**config.mk**
```make
export PLATFORM = asap7
export DESIGN_NAME = intersection_controller
export DESIGN_NICKNAME = d
export VERILOG_FILES = /design/src/rtl/intersection_controller.sv
export SDC_FILE = /design/constraint.sdc
export NUM_CORES = 1
export LEC_CHECK = 0
export ABC_AREA = 1
export BUFFER_PORTS_ARGS = -buffer_cell BUFx4_ASAP7_75t_R
export CAP_MARGIN = 15
export CORE_MARGIN = 0.5
export CORE_UTILIZATION = 54
export CORNER = BC
export CTS_CLUSTER_DIAMETER = 25
export CTS_CLUSTER_SIZE = 24
export DETAILED_ROUTE_END_ITERATION = 12
export PLACE_DENSITY = 0.84
export SETUP_SLACK_MARGIN = 20.0
export SLEW_MARGIN = 15
export SYNTH_ARGS = -nofsm -noshare
export SYNTH_HDL_FRONTEND = slang
export SYNTH_SLANG_ARGS = --single-unit
```
**constraint.sdc**
```tcl
# times in ps, capacitances in fF
create_clock -name clk -period 255 [get_ports clk]
set_input_delay 38.25 -clock clk [delete_from_list [all_inputs] [get_ports clk]]
set_output_delay 38.25 -clock clk [all_outputs]
set_load 10 [all_outputs]
```
**src/rtl/intersection_controller.sv**
```systemverilog
// Two-way intersection sequencer: car-signal phase FSM, 1 s countdown and
// latched pedestrian requests feeding one walk enable per direction.
module intersection_controller #(
    parameter int CLK_PER_SEC  = 50_000_000,
    parameter int GREEN_TIME   = 60,
    parameter int YELLOW_TIME  = 4,
    parameter int ALL_RED_TIME = 2
) (
    input  logic       clk,
    input  logic       reset,
    input  logic       ped_request_ns,
    input  logic       ped_request_ew,
    output logic [2:0] ns_light,
    output logic [2:0] ew_light,
    output logic [6:0] master_timer,
    output logic       ns_walk_enable,
    output logic       ew_walk_enable,
    output logic       second_tick
);

    typedef enum logic [2:0] {
        NS_GREEN,
        NS_YELLOW,
        RED1,
        EW_GREEN,
        EW_YELLOW,
        RED2
    } state_t;

    localparam int              PS_W        = $clog2(CLK_PER_SEC);
    localparam logic [PS_W-1:0] PS_LAST     = PS_W'(CLK_PER_SEC - 1);
    localparam logic [6:0]      GREEN_LOAD  = 7'(GREEN_TIME - 1);
    localparam logic [6:0]      YELLOW_LOAD = 7'(YELLOW_TIME - 1);
    localparam logic [6:0]      RED_LOAD    = 7'(ALL_RED_TIME - 1);
    localparam logic [2:0]      LIGHT_RED   = 3'b100;
    localparam logic [2:0]      LIGHT_YEL   = 3'b010;
    localparam logic [2:0]      LIGHT_GRN   = 3'b001;

    state_t          state_reg;
    logic [PS_W-1:0] prescale_reg;
    logic            tick_reg;
    logic [6:0]      timer_reg;
    logic [2:0]      ns_light_reg;
    logic [2:0]      ew_light_reg;

    logic       tick_now;
    logic       advance;
    logic [1:0] ped_request;
    logic [1:0] enter_green;
    logic [1:0] leave_green;
    logic [1:0] in_green;
    logic [1:0] walk_vec;

    // The FSM acts in the same edge that raises second_tick, so the tick and
    // the timer/light change become visible together.
    assign tick_now    = (prescale_reg == PS_LAST);
    assign advance     = tick_now && (timer_reg == 7'd0);
    assign ped_request = {ped_request_ew, ped_request_ns};

    assign enter_green[0] = advance && (state_reg == RED2);
    assign enter_green[1] = advance && (state_reg == RED1);
    assign leave_green[0] = advance && (state_reg == NS_GREEN);
    assign leave_green[1] = advance && (state_reg == EW_GREEN);
    assign in_green[0]    = (state_reg == NS_GREEN);
    assign in_green[1]    = (state_reg == EW_GREEN);

    always_ff @(posedge clk) begin
        if (reset) begin
            prescale_reg <= '0;
            tick_reg     <= 1'b0;
        end else if (tick_now) begin
            prescale_reg <= '0;
            tick_reg     <= 1'b1;
        end else begin
            prescale_reg <= prescale_reg + 1'b1;
            tick_reg     <= 1'b0;
        end
    end

    always_ff @(posedge clk) begin
        if (reset) begin
            state_reg    <= RED2;
            timer_reg    <= RED_LOAD;
            ns_light_reg <= LIGHT_RED;
            ew_light_reg <= LIGHT_RED;
        end else if (tick_now) begin
            if (timer_reg != 7'd0) begin
                timer_reg <= timer_reg - 7'd1;
            end else begin
                case (state_reg)
                    RED2: begin
                        state_reg    <= NS_GREEN;
                        timer_reg    <= GREEN_LOAD;
                        ns_light_reg <= LIGHT_GRN;
                        ew_light_reg <= LIGHT_RED;
                    end
                    NS_GREEN: begin
                        state_reg    <= NS_YELLOW;
                        timer_reg    <= YELLOW_LOAD;
                        ns_light_reg <= LIGHT_YEL;
                        ew_light_reg <= LIGHT_RED;
                    end
                    NS_YELLOW: begin
                        state_reg    <= RED1;
                        timer_reg    <= RED_LOAD;
                        ns_light_reg <= LIGHT_RED;
                        ew_light_reg <= LIGHT_RED;
                    end
                    RED1: begin
                        state_reg    <= EW_GREEN;
                        timer_reg    <= GREEN_LOAD;
                        ns_light_reg <= LIGHT_RED;
                        ew_light_reg <= LIGHT_GRN;
                    end
                    EW_GREEN: begin
                        state_reg    <= EW_YELLOW;
                        timer_reg    <= YELLOW_LOAD;
                        ns_light_reg <= LIGHT_RED;
                        ew_light_reg <= LIGHT_YEL;
                    end
                    default: begin
                        state_reg    <= RED2;
                        timer_reg    <= RED_LOAD;
                        ns_light_reg <= LIGHT_RED;
                        ew_light_reg <= LIGHT_RED;
                    end
                endcase
            end
        end
    end

    // Index 0 is NS, index 1 is EW; both directions share identical request logic.
    genvar gi;
    generate
        for (gi = 0; gi < 2; gi++) begin : g_dir
            logic pend_reg;
            logic walk_reg;

            always_ff @(posedge clk) begin
                if (reset) begin
                    pend_reg <= 1'b0;
                    walk_reg <= 1'b0;
                end else if (enter_green[gi]) begin
                    // A press in the grant clk itself still earns the walk.
                    if (pend_reg || ped_request[gi]) begin
                        walk_reg <= 1'b1;
                        pend_reg <= 1'b0;
                    end
                end else begin
                    if (leave_green[gi]) begin
                        walk_reg <= 1'b0;
                    end
                    if (ped_request[gi] && !(in_green[gi] && walk_reg)) begin
                        pend_reg <= 1'b1;
                    end
                end
            end

            assign walk_vec[gi] = walk_reg;
        end
    endgenerate

    assign ns_light       = ns_light_reg;
    assign ew_light       = ew_light_reg;
    assign master_timer   = timer_reg;
    assign second_tick    = tick_reg;
    assign ns_walk_enable = walk_vec[0];
    assign ew_walk_enable = walk_vec[1];

endmodule

```
**asap7_excerpts/config.mk**
```make
# Excerpt of asap7/config.mk
# The design's config.mk overrides what is set with ?=.
export DONT_USE_CELLS          = *x1p*_ASAP7* *xp*_ASAP7*
export DONT_USE_CELLS          += SDF* ICG*
export IO_PLACER_H             ?= M4
export IO_PLACER_V             ?= M5
export MIN_ROUTING_LAYER       ?= M2
export MIN_CLK_ROUTING_LAYER   ?= M4
export MAX_ROUTING_LAYER       ?= M7
```
**asap7_excerpts/tech.lef**
```lef
# Excerpt of asap7/lef/asap7_tech_1x_201209.lef
LAYER M2
  TYPE ROUTING ;
  DIRECTION HORIZONTAL ;
  WIDTH 0.018 ;
  PITCH 0.045 0.036 ;
END M2
LAYER M3
  TYPE ROUTING ;
  DIRECTION VERTICAL ;
  PITCH 0.036 ;
  WIDTH 0.018 ;
END M3
LAYER M4
  TYPE ROUTING ;
  DIRECTION HORIZONTAL ;
  PITCH 0.048 ;
  WIDTH 0.024 ;
END M4
LAYER M5
  TYPE ROUTING ;
  DIRECTION VERTICAL ;
  PITCH 0.048 ;
  WIDTH 0.024 ;
END M5
LAYER M6
  TYPE ROUTING ;
  DIRECTION HORIZONTAL ;
  PITCH 0.064 ;
  WIDTH 0.032 ;
END M6
LAYER M7
  TYPE ROUTING ;
  DIRECTION VERTICAL ;
  PITCH 0.064 ;
  WIDTH 0.032 ;
  TYPE ROUTING ;
  DIRECTION VERTICAL ;
END M7
# Excerpt of asap7/lef/asap7sc7p5t_28_R_1x_220121a.lef
SITE asap7sc7p5t
  CLASS CORE ;
  SIZE 0.054 BY 0.270 ;
END asap7sc7p5t
```
**asap7_excerpts/setRC.tcl**
```tcl
# Excerpt of asap7/setRC.tcl
# kohm/um and fF/um, for estimates until the routed wires are extracted.
set_layer_rc -layer M2 -resistance 4.62311E-02 -capacitance 1.84542E-01
set_layer_rc -layer M3 -resistance 3.63251E-02 -capacitance 1.53955E-01
set_layer_rc -layer M4 -resistance 2.03083E-02 -capacitance 1.89434E-01
set_layer_rc -layer M5 -resistance 1.93005E-02 -capacitance 1.71593E-01
set_layer_rc -layer M6 -resistance 1.18619E-02 -capacitance 1.76146E-01
set_layer_rc -layer M7 -resistance 1.25311E-02 -capacitance 1.47030E-01
set_wire_rc -signal -resistance 3.23151E-02 -capacitance 1.73323E-01
set_wire_rc -clock -resistance 5.13971E-02 -capacitance 1.44549E-01
```
**asap7_excerpts/cells.lib**
```liberty
/* An excerpt, not the whole library; the values are those that the flow read. Cells: for some kinds
   of gate, the type with the most instances after synthesis of run 1. It also covers part of the
   worst setup path after synthesis of run 1. Some of that path's arcs have their delay table, with
   only the index points near the path's slews and loads. Of an arc's conditions, only those that
   set its delay on the path are kept. The other tables are samples, cut to their first index
   points. All files have the units and conditions of the first. Other cells, attributes and tables
   are omitted. */
/* asap7/lib/NLDM/asap7sc7p5t_AO_RVT_FF_nldm_211120.lib.gz */
library (asap7sc7p5t_AO_RVT_FF_nldm_211120) {
  delay_model : table_lookup;
  capacitive_load_unit (1,ff);
  leakage_power_unit : "1pW";
  time_unit : "1ps";
  voltage_unit : "1V";
  nom_temperature : 0;
  nom_voltage : 0.77;
  operating_conditions (PVT_0P77V_0C) {
    process : 1;
    temperature : 0;
    voltage : 0.77;
  }
  lu_table_template (delay_template_7x7_x1) {
    variable_1 : input_net_transition;
    variable_2 : total_output_net_capacitance;
  }
  cell (AO21x1_ASAP7_75t_R) {
    area : 0.08748;
    pin (Y) {
      direction : output;
      function : "(A1 * A2) + (B)";
      timing () {
        related_pin : "B";
        timing_sense : positive_unate;
        timing_type : combinational;
        when : "(!A1 * A2)";
        cell_rise (delay_template_7x7_x1) {
          index_1 ("5, 10, 20, 40");
          index_2 ("0.72, 1.44");
          values ( \
            "10.343, 12.4777", \
            "11.8318, 13.9384", \
            "13.9533, 16.1035", \
            "16.7949, 18.9545" \
          );
        }
      }
    }
    pin (A1) {
      direction : input;
      capacitance : 0.620008;
      rise_capacitance : 0.620008;
      fall_capacitance : 0.611597;
    }
    pin (A2) {
      direction : input;
      capacitance : 0.634173;
      rise_capacitance : 0.634173;
      fall_capacitance : 0.634001;
    }
    pin (B) {
      direction : input;
      capacitance : 0.634463;
      rise_capacitance : 0.626818;
      fall_capacitance : 0.634463;
    }
  }
}
/* asap7/lib/NLDM/asap7sc7p5t_INVBUF_RVT_FF_nldm_220122.lib.gz */
library (asap7sc7p5t_INVBUF_RVT_FF_nldm_211120) {
  lu_table_template (delay_template_7x7_x1) {
    variable_1 : input_net_transition;
    variable_2 : total_output_net_capacitance;
  }
  cell (INVx1_ASAP7_75t_R) {
    area : 0.04374;
    leakage_power () {
      value : 32.6162;
    }
    pin (Y) {
      direction : output;
      function : "!A";
      timing () {
        related_pin : "A";
        timing_sense : negative_unate;
        timing_type : combinational;
        cell_rise (delay_template_7x7_x1) {
          index_1 ("10, 20");
          index_2 ("1.44, 2.88");
          values ( \
            "8.77241, 12.5882", \
            "11.5546, 16.0743" \
          );
        }
      }
    }
    pin (A) {
      direction : input;
      capacitance : 0.683716;
      rise_capacitance : 0.683678;
      fall_capacitance : 0.683716;
    }
  }
}
/* asap7/lib/NLDM/asap7sc7p5t_SIMPLE_RVT_FF_nldm_211120.lib.gz */
library (asap7sc7p5t_SIMPLE_RVT_FF_nldm_250407) {
  lu_table_template (delay_template_7x7) {
    variable_1 : input_net_transition;
    variable_2 : total_output_net_capacitance;
  }
  cell (AND2x2_ASAP7_75t_R) {
    area : 0.08748;
    pin (Y) {
      direction : output;
      function : "(A * B)";
      timing () {
        related_pin : "A";
        timing_sense : positive_unate;
        timing_type : combinational;
        cell_rise (delay_template_7x7) {
          index_1 ("5, 10");
          index_2 ("1.44, 2.88");
          values ( \
            "14.6598, 17.17", \
            "15.6383, 18.1461" \
          );
        }
      }
    }
    pin (A) {
      direction : input;
      capacitance : 0.565527;
      rise_capacitance : 0.565527;
      fall_capacitance : 0.554236;
    }
    pin (B) {
      direction : input;
      capacitance : 0.577011;
      rise_capacitance : 0.576139;
      fall_capacitance : 0.577011;
    }
  }
  cell (AND3x1_ASAP7_75t_R) {
    area : 0.08748;
    cell_leakage_power : 64.4823;
    leakage_power () {
      value : 64.4823;
    }
    pin (Y) {
      direction : output;
      function : "(A * B * C)";
    }
    pin (A) {
      direction : input;
      capacitance : 0.653322;
      rise_capacitance : 0.652422;
      fall_capacitance : 0.653322;
    }
    pin (B) {
      direction : input;
      capacitance : 0.612447;
      rise_capacitance : 0.612447;
      fall_capacitance : 0.601276;
    }
    pin (C) {
      direction : input;
      capacitance : 0.645417;
      rise_capacitance : 0.645417;
      fall_capacitance : 0.633478;
    }
  }
  cell (NAND2x1_ASAP7_75t_R) {
    area : 0.08748;
    cell_leakage_power : 73.0228;
    leakage_power () {
      value : 73.0228;
    }
    pin (Y) {
      direction : output;
      function : "(!A) + (!B)";
    }
    pin (A) {
      direction : input;
      capacitance : 1.07898;
      rise_capacitance : 1.07898;
      fall_capacitance : 1.04531;
    }
    pin (B) {
      direction : input;
      capacitance : 1.08055;
      rise_capacitance : 1.07894;
      fall_capacitance : 1.08055;
    }
  }
  cell (NAND3x1_ASAP7_75t_R) {
    area : 0.16038;
    pin (Y) {
      direction : output;
      function : "(!A) + (!B) + (!C)";
      timing () {
        related_pin : "B";
        timing_sense : negative_unate;
        timing_type : combinational;
        cell_fall (delay_template_7x7) {
          index_1 ("40, 80");
          index_2 ("1.44, 2.88");
          values ( \
            "12.3912, 16.458", \
            "14.2238, 19.666" \
          );
        }
      }
    }
    pin (A) {
      direction : input;
      capacitance : 1.42068;
      rise_capacitance : 1.41627;
      fall_capacitance : 1.42068;
    }
    pin (B) {
      direction : input;
      capacitance : 1.38196;
      rise_capacitance : 1.38196;
      fall_capacitance : 1.33708;
    }
    pin (C) {
      direction : input;
      capacitance : 1.33341;
      rise_capacitance : 1.33341;
      fall_capacitance : 1.28371;
    }
  }
  cell (NOR2x1_ASAP7_75t_R) {
    area : 0.08748;
    cell_leakage_power : 45.8729;
    leakage_power () {
      value : 45.8729;
    }
    pin (Y) {
      direction : output;
      function : "(!A * !B)";
      timing () {
        related_pin : "B";
        timing_sense : negative_unate;
        timing_type : combinational;
        cell_rise (delay_template_7x7) {
          index_1 ("10, 20");
          index_2 ("5.76, 11.52, 23.04");
          values ( \
            "20.7021, 35.4657, 64.9064", \
            "23.8618, 38.6546, 68.128" \
          );
        }
      }
    }
    pin (A) {
      direction : input;
      capacitance : 1.08944;
      rise_capacitance : 1.05275;
      fall_capacitance : 1.08944;
    }
    pin (B) {
      direction : input;
      capacitance : 1.10419;
      rise_capacitance : 1.10419;
      fall_capacitance : 1.10223;
    }
  }
  cell (OR4x1_ASAP7_75t_R) {
    area : 0.10206;
    pin (Y) {
      direction : output;
      function : "(A) + (B) + (C) + (D)";
      timing () {
        related_pin : "C";
        timing_sense : positive_unate;
        timing_type : combinational;
        cell_fall (delay_template_7x7) {
          index_1 ("40, 80");
          index_2 ("1.44, 2.88, 5.76");
          values ( \
            "33.6204, 38.3894, 46.3987", \
            "38.3431, 43.2666, 51.441" \
          );
        }
      }
    }
    pin (A) {
      direction : input;
      capacitance : 0.65693;
      rise_capacitance : 0.65693;
      fall_capacitance : 0.65538;
    }
    pin (B) {
      direction : input;
      capacitance : 0.613645;
      rise_capacitance : 0.602144;
      fall_capacitance : 0.613645;
    }
    pin (C) {
      direction : input;
      capacitance : 0.612334;
      rise_capacitance : 0.599666;
      fall_capacitance : 0.612334;
    }
    pin (D) {
      direction : input;
      capacitance : 0.630443;
      rise_capacitance : 0.61667;
      fall_capacitance : 0.630443;
    }
  }
}
/* asap7/lib/NLDM/asap7sc7p5t_SEQ_RVT_FF_nldm_220123.lib */
library (asap7sc7p5t_SEQ_RVT_FF_nldm_220123) {
  lu_table_template (delay_template_7x7) {
    variable_1 : input_net_transition;
    variable_2 : total_output_net_capacitance;
  }
  power_lut_template (passive_power_template_7x1) {
    variable_1 : input_transition_time;
  }
  cell (DFFHQNx1_ASAP7_75t_R) {
    area : 0.2916;
    leakage_power () {
      value : 150.698;
    }
    pin (QN) {
      direction : output;
      function : "IQN";
      timing () {
        related_pin : "CLK";
        timing_sense : non_unate;
        timing_type : rising_edge;
        cell_rise (delay_template_7x7) {
          index_1 ("5, 10, 20");
          index_2 ("2.88, 5.76");
          values ( \
            "42.5329, 51.6495", \
            "44.0722, 53.2093", \
            "46.6707, 55.7888" \
          );
        }
      }
    }
    pin (CLK) {
      direction : input;
      capacitance : 0.52201;
      rise_capacitance : 0.517449;
      fall_capacitance : 0.52201;
      internal_power () {
        when : "(!D * !QN)";
        fall_power (passive_power_template_7x1) {
          index_1 ("5, 10");
          values ( \
            "0.729938, 0.724046" \
          );
        }
      }
    }
    pin (D) {
      direction : input;
      capacitance : 0.62135;
      rise_capacitance : 0.62135;
      fall_capacitance : 0.619256;
    }
    ff (IQN,IQNN) {
      clocked_on : "CLK";
      next_state : "!D";
    }
  }
}
```
---- Use of the excerpt's cells after synthesis of run 1 ----
instances and area
  library cell                   count  area of all instances (sq um)
  DFFHQNx1                       47     13.705
  INVx1                          45     1.968
  NAND2x1                        44     3.849
  NOR2x1                         35     3.062
  AND3x1                         33     2.887
  AO21x1                         17     1.487
  AND2x2                         11     0.962
  NAND3x1                        2      0.321
  OR4x1                          2      0.204
  types not in the excerpt (21)  85     10.396
  total                          321    38.841

---- Worst setup path after synthesis of run 1, arc by arc ----
OpenSTA, ideal clock, no wires.
launch
  path type ............................... register to register
  launch clock arrival .................... 0.0 ps
arcs
  library cell  pins       edges         input transition (ps)  output load (fF)  arc delay (ps)  output arrival (ps)
  DFFHQNx1      CLK -> QN  rise -> rise  0.0                    3.01              41.4            41.4
  INVx1         A -> Y     rise -> fall  26.6                   11.03             35.4            76.9
  OR4x1         C -> Y     fall -> fall  56.6                   2.31              38.5            115.3
  NOR2x1        B -> Y     fall -> rise  18.7                   8.13              29.5            144.9
  NAND3x1       B -> Y     rise -> fall  55.6                   1.76              14.1            159.0
  INVx1         A -> Y     fall -> rise  19.3                   1.71              12.2            171.2
  AO21x1        B -> Y     rise -> rise  15.1                   0.57              12.5            183.7
  AND2x2        A -> Y     rise -> rise  8.0                    0.62              13.8            197.5
end of the path
  arrival ................................. 197.5 ps
  required time ........................... 239.9 ps
  path slack .............................. 42.5 ps

==> results of run 1 <==
## power by group through the flow
stage | registers (mW) | logic [mW] | clock network, mW
after floorplan | 0.291 | 0.0136 | 0
after global placement | 0.291 | 0.0156 | 0
after detailed placement | 0.291 | 0.0156 | 0
after CTS | 0.280 | 0.0157 | 0.123
after global routing | 0.280 | 0.0163 | 0.130
final | 0.280 | 0.0156 | 0.120
## cells in the mapped netlist, drive strengths merged (3+ instances only)
| master | n | area share, % |
|---|---|---|
| OAI21 | 10 | 3.0 |
| OA21 | 9 | 2.4 |
| AO21 | 17 | 3.8 |
| AND3 | 36 | 8.2 |
| NAND2 | 49 | 12 |
| OR2 | 7 | 1.6 |
| NAND3 | 4 | 2.3 |
| AOI21 | 7 | 2.1 |
| BUF | 8 | 1.8 |
| DFFHQN | 47 | 35 |
| INV | 49 | 5.7 |
| XOR2 | 3 | 1.2 |
| NOR2 | 46 | 12 |
| AND2 | 14 | 3.6 |
| NOR3 | 5 | 2.1 |
## cell usage in the layout (no fill, tap or decap), drive strengths merged
cell and n:
NAND2 49, OR4 2, OA21 9, OA211 1
XOR2 3, AND3 36, NAND3 4, NOR2 46
AO22 2, AND4 2, AO21 17, INV 50
AOI21 7, BUF 27, AND2 14, OR2 7
OAI21 10, AO221 2, OR5 1, NOR3 5
DFFHQN 47
## critical path, delay by kind of cell (launching register included)
kind,cells,cell delay [ps]
compound gates,2,30
simple gates,6,85
buf+inv,2,40
flops,1,55
## cell type report
cell class	instances	area (µm²)	share of cell area (%)
clock buffers	6	0.437	1.03
clock inverters	1	0.0729	0.171
inverters	49	2.20	5.17
multi-input cells	217	22.2	52.2
flip-flops and latches	47	13.7	32.2
well taps	62	1.81	4.25
repair buffers	21	2.11	4.97
## stage by stage
| stage | cells | worst slack, ps |
|---|---|---|
| 6_report | 403 | 31.5 |
| 5_1_grt | 403 | 21.9 |
| 4_1_cts | 403 | 32.6 |
| 3_5_place_dp | 396 | 33.5 |
| 3_3_place_gp | 396 | 36.7 |
| 2_1_floorplan | 321 | 42.5 |
## metal layers
metal | share of wire, % | vias up | routed length [µm]
M1 | - | 1053 | -
M2 | 39 | 1326 | 222
M3 | 54 | 78 | 313
M4 | 5.6 | 16 | 32
M5 | 1.6 | 0 | 9
M6 | 0 | 0 | 0
M7 | 0 | - | 0
## final timing paths
| kind | start | end | slack, ps | cells after the start |
|---|---|---|---|---|
| worst max-delay path | prescale_reg[16]$_SDFF_PP0_ | prescale_reg[13]$_SDFF_PP0_ | 31 | 10 |
| worst min-delay path | reset | ns_walk_enable$_SDFFE_PP0P_ | 12 | 2 |
| worst max register to register | prescale_reg[16]$_SDFF_PP0_ | prescale_reg[13]$_SDFF_PP0_ | 31 | 10 |
| worst min register to register | prescale_reg[23]$_SDFF_PP0_ | prescale_reg[23]$_SDFF_PP0_ | 37 | 1 |
## kinds of logic (layout without fill, tap and decap cells)
family / count (synthesis) / in the layout / synth area share (%)
compound gates: 48 / 48 / 13.0
xor+xnor: 3 / 3 / 1.24
buf+inv: 57 / 77 / 7.47
flops: 47 / 47 / 35.3
simple gates: 166 / 166 / 43.0
==> metrics.md, run 1 <==
| Metric | Value |
|---|---|
| Clk pin slew, worst setup/hold paths | 30 ps |
| DR DRC count | 0 |
| Clock share of power | 28.9% |
| Synth warn | 1 |
| Final core utilization | 60.4% |
| Distinct cells, synth | 30 |
| Syn nets | 325 |
| Area after DPL | 42.1 µm² |
| M4 usage | 2.12% |
| Sw Share | 23.6% |
| GR Layer Usage M3 | 19.3% |
| H-Tree Depth | 2 |
| DR pass1 iterations | 3 |
| Minimum clock period | 224 ps |
| Fin nets | 345 |
| Most Used Layer, Global Route | M3 |
| Layout cell share with drive strength beyond 1 | 25.8% |
| I/O pin cnt | 20 |
| Dominant synthesized flop cell | DFFHQNx1 |
| Fmax | 4470 MHz |
| # rows | 31 |
| Filler Cell Count | 370 |
| Min Hold Slack | 12.4 ps |
| Root buffer cell | BUFx2 |
| Fin area | 42.6 µm² |
| Net switching power | 0.0980 mW |
| Leakage power | 26.7 nW |
| Number of flip-flops in the largest register | 26 |
| Relative slew slack | 74.3% |
| Routing usage on M2 | 18.3% |
| Synthesized area | 38.8 µm² |
| Setup TNS | 0 ps |
| First-pass GRT wire length | 999 µm |
| GP Congestion | 0.528 |
| Worst setup SP type | register |
| Avg Inst Size Synth | 0.121 µm² |
| Worst-Margin Slew | 82.3 ps |
| Async S/R FF share, synth | 0% |
| Total power | 0.416 mW |
| Final WL | 576 µm |
| CTS Buf Count | 5 |
| Area growth, synth to finish | 9.61% |
| # setup viols final | 0 |
| CTS Sinks | 47 |
| Maximum vdd drop | 3.02 mV |
| Hold Path Class | in -> reg |
| Slew Viols, Final | 0 |
| Mapped Cells | 321 |
| Maximum net fanout on the critical path | 15 |
| Worst endpoint required time | 287 ps |
| Grt ovf | 0 |
| Setup bufs post-CTS | 0 |
| Post-route ant nets | 0 |
| PostCTS Resize Cnt | 0 |
| Vias after detailed routing | 2,473 |
| Die outline width | 9.48 µm |
| Register bit total from synthesis | 47 |
| Sequential Power Share | 67.3% |
| Max-capacitance violation count | 0 |
| Final HPWL DP | 457 µm |
| RSZ-0062 raised after global routing | false |
| Comb pwr share | 3.7% |
| Largest net degree at the start of global routing | 16 |
| Input/output buffers | 19 |
| Vias in the first global route | 2,400 |
| CP Cell Sequence | INVx1 > NOR2x1 > NAND2x1 > NOR2x1 > NAND2x1 > NOR2x2 > NOR2x2 > INVx1 > AO21x1 > AOI21x1 |
| ANT cells | 0 |
| Initial Utilization | 55.1% |
| CTS hold repair buffers | 0 |
| Via/cell ratio | 6.14 |
| Die Height | 9.48 µm |
| Crit end category | register |
| Int Power | 0.318 mW |
| WP data arrival | 255 ps |
| Clk_skew | 3.55 ps |
| DRT iter0 DRCs | 83 |
| Global Route Usage Sum | 8.63% |
| CP max stage cell | DFFHQNx1 |
| Pwr dens | 9780 mW/mm² |
| Die ar. | 89.9 µm² |
| Post-synthesis sequential area ratio | 35.3% |
| Setup CP Type | reg -> reg |
| Status | complete, no violations |
| Core ar. | 70.5 µm² |
| CTS tree | built |
| Worst stage delay on the critical path | 55 ps |
| Fin crit share | 87.7% |
| Post-DR wirelength/cell | 1.43 µm |
| Worst skew pair latency | 40 ps |
| Endpoints failing hold | 0 |
| CTS max path bufs | 2 |
Power figures use the tool's default switching activity.
==> inputs of run 2 (changes only) <==
Settings changed: CELL_PAD_IN_SITES_DETAIL_PLACEMENT from default to 1, CELL_PAD_IN_SITES_GLOBAL_PLACEMENT from default to 1, CORE_UTILIZATION 54 to 48, PLACE_DENSITY 0.84 to 0.92.
==> metrics.md, run 2 (synthesized netlist as in run 1, its figures left out) <==
| Metric | Value |
|---|---|
| Status | complete, no violations |
| CTS Sinks | 47 (unchanged) |
| CP Cell Sequence | INVx1 > NOR2x1 > NAND2x1 > NOR2x1 > NAND2x1 > NOR2x2 > NOR2x2 > INVx1 > AO21x1 > AOI21x1 |
| Vias in the first global route | 2,599 (+8.3%) |
| CTS tree | built |
| Total power | 0.420 mW (+0.88%) |
| CTS max path bufs | 2 (unchanged) |
| Minimum clock period | 221 ps (-2.22 ps) |
| Die ar. | 99.9 µm² (+11%) |
| Worst setup SP type | register |
| ANT cells | 0 (unchanged) |
| Post-route ant nets | 0 (unchanged) |
| Slew Viols, Final | 0 (unchanged) |
| Die Height | 10.0 µm (+5.4%) |
| Input/output buffers | 19 (unchanged) |
| Min Hold Slack | 11.9 ps (-0.433 ps) |
| Layout cell share with drive strength beyond 1 | 26.0% (+0.22 points) |
| Endpoints failing hold | 0 (unchanged) |
| Placed cells | 401 (+1.3%) |
| Final worst slack | 33.7 ps (+2.22 ps) |
| CP max stage cell | DFFHQNx1 |
| H-Tree Depth | 2 (unchanged) |
| Area after DPL | 42.3 µm² (+0.49%) |
| Worst stage delay on the critical path | 51 ps (-4 ps) |
| Global Route Usage Sum | 8.78% (+0.15 points) |
| CTS hold repair buffers | 0 (unchanged) |
| Setup CP Type | reg -> reg |
| Leakage power | 26.9 nW (+0.59%) |
| Clk pin slew, worst setup/hold paths | 32 ps (about the same) |
| Most common cell after layout, fill and taps aside | DFFHQNx1 |
| PostCTS Resize Cnt | 0 (unchanged) |
| Fin area | 42.8 µm² (+0.48%) |
| Max-capacitance violation count | 0 (unchanged) |
| Initial Utilization | 48.9% (-6.2 points) |
| Fin crit share | 86.8% (-0.87 points) |
| Hold Path Class | in -> reg |
| First-pass GRT wire length | 1130 µm (+13%) |
| Worst-Margin Slew | 81.6 ps (-0.650 ps) |
| I/O pin cnt | 20 (unchanged) |
| WP data arrival | 254 ps (about the same) |
| DR DRC count | 0 (unchanged) |
| # setup viols final | 0 (unchanged) |
| Crit end category | register |
| Pwr dens | 9810 mW/mm² (+0.40%) |
| Maximum vdd drop | 3.38 mV (+12%) |
| Worst endpoint required time | 288 ps (about the same) |
| Post-Place Setup Slack | 35.5 ps (+1.93 ps) |
| RSZ-0062 raised after global routing | false |
| GP Congestion | 0.521 (-1.3%) |
| DRT iter0 DRCs | 13 (-84%) |
| Fin cells | 408 (+1.2%) |
| Maximum net fanout on the critical path | 15 (unchanged) |
| Largest net degree at the start of global routing | 16 (unchanged) |
| Grt ovf | 0 (unchanged) |
| Number of flip-flops in the largest register | 26 (unchanged) |
| Root buffer cell | BUFx2 |
| Final HPWL DP | 501 µm (+9.5%) |
| Most frequent cells in the layout | DFFHQNx1 (47), INVx1 (45), NAND2x1 (44), NOR2x1 (35), AND3x1 (33) |
| Setup TNS | 0 ps (unchanged) |
| DR pass1 iterations | 3 (unchanged) |
| Fin nets | 346 (+0.29%) |
| # rows | 33 (+6.5%) |
| Clk_skew | 4.22 ps (+0.674 ps) |
| Vias after detailed routing | 2,507 (+1.4%) |
| Post-DR wirelength/cell | 1.57 µm (+9.9%) |
| Via/cell ratio | 6.14 (+0.13%) |
| Final core utilization | 53.9% (-6.5 points) |
| Worst skew pair latency | 42 ps (+2 ps) |
| Core ar. | 79.4 µm² (+13%) |
| CTS Buf Count | 5 (unchanged) |
| Area growth, synth to finish | 10.1% |
| Setup bufs post-CTS | 0 (unchanged) |
| Relative slew slack | 74.5% (+0.20 points) |
| Filler Cell Count | 574 (+55%) |
| Final WL | 641 µm (+11%) |
| Die outline width | 10.0 µm (+5.4%) |
| Fmax | 4520 MHz (+1.0%) |
-- run 2: final timing paths --
check,startpoint,endpoint,slack [ps],cells after the start
setup reg to reg,prescale_reg[24]$_SDFF_PP0_,prescale_reg[13]$_SDFF_PP0_,34,10
hold reg to reg,prescale_reg[13]$_SDFF_PP0_,prescale_reg[13]$_SDFF_PP0_,39,1
setup / recovery,prescale_reg[24]$_SDFF_PP0_,prescale_reg[13]$_SDFF_PP0_,34,10
hold / removal,reset,master_timer[1]$_SDFFE_PP0P_,12,2
-- run 2: per-layer routing --
metal | routed length, µm | global-route usage, %
M5 | 13 | 2.14
M4 | 30 | 2.22
M2 | 247 | 18.1
M3 | 351 | 19.6
M6 | 0 | 0
M7 | 0 | 0
-- run 2: critical path: cells and delay by family (launching register included) --
kind | cells | cell delay, ps
buffers and inverters | 2 | 42
AND/OR/NAND/NOR | 6 | 85
AO/OA/AOI/OAI | 2 | 30
flip-flops | 1 | 51
-- run 2: layout make-up --
cell class | count | area (µm²) | area share, %
inverters | 49 | 2.20 | 5.15
clock buffers | 6 | 0.437 | 1.02
multi-input cells | 217 | 22.2 | 52.0
flip-flops and latches | 47 | 13.7 | 32.0
repair buffers | 22 | 2.20 | 5.15
well taps | 66 | 1.92 | 4.50
clock inverters | 1 | 0.0729 | 0.170
-- run 2: where the power goes --
| part | switching (mW) | total [mW] | internal, mW | leakage, nW |
|---|---|---|---|---|
| registers | 0.00226 | 0.280 | 0.278 | 7.52 |
| logic | 0.00954 | 0.0157 | 0.00615 | 19.1 |
| clock network | 0.0898 | 0.124 | 0.0340 | 0.310 |
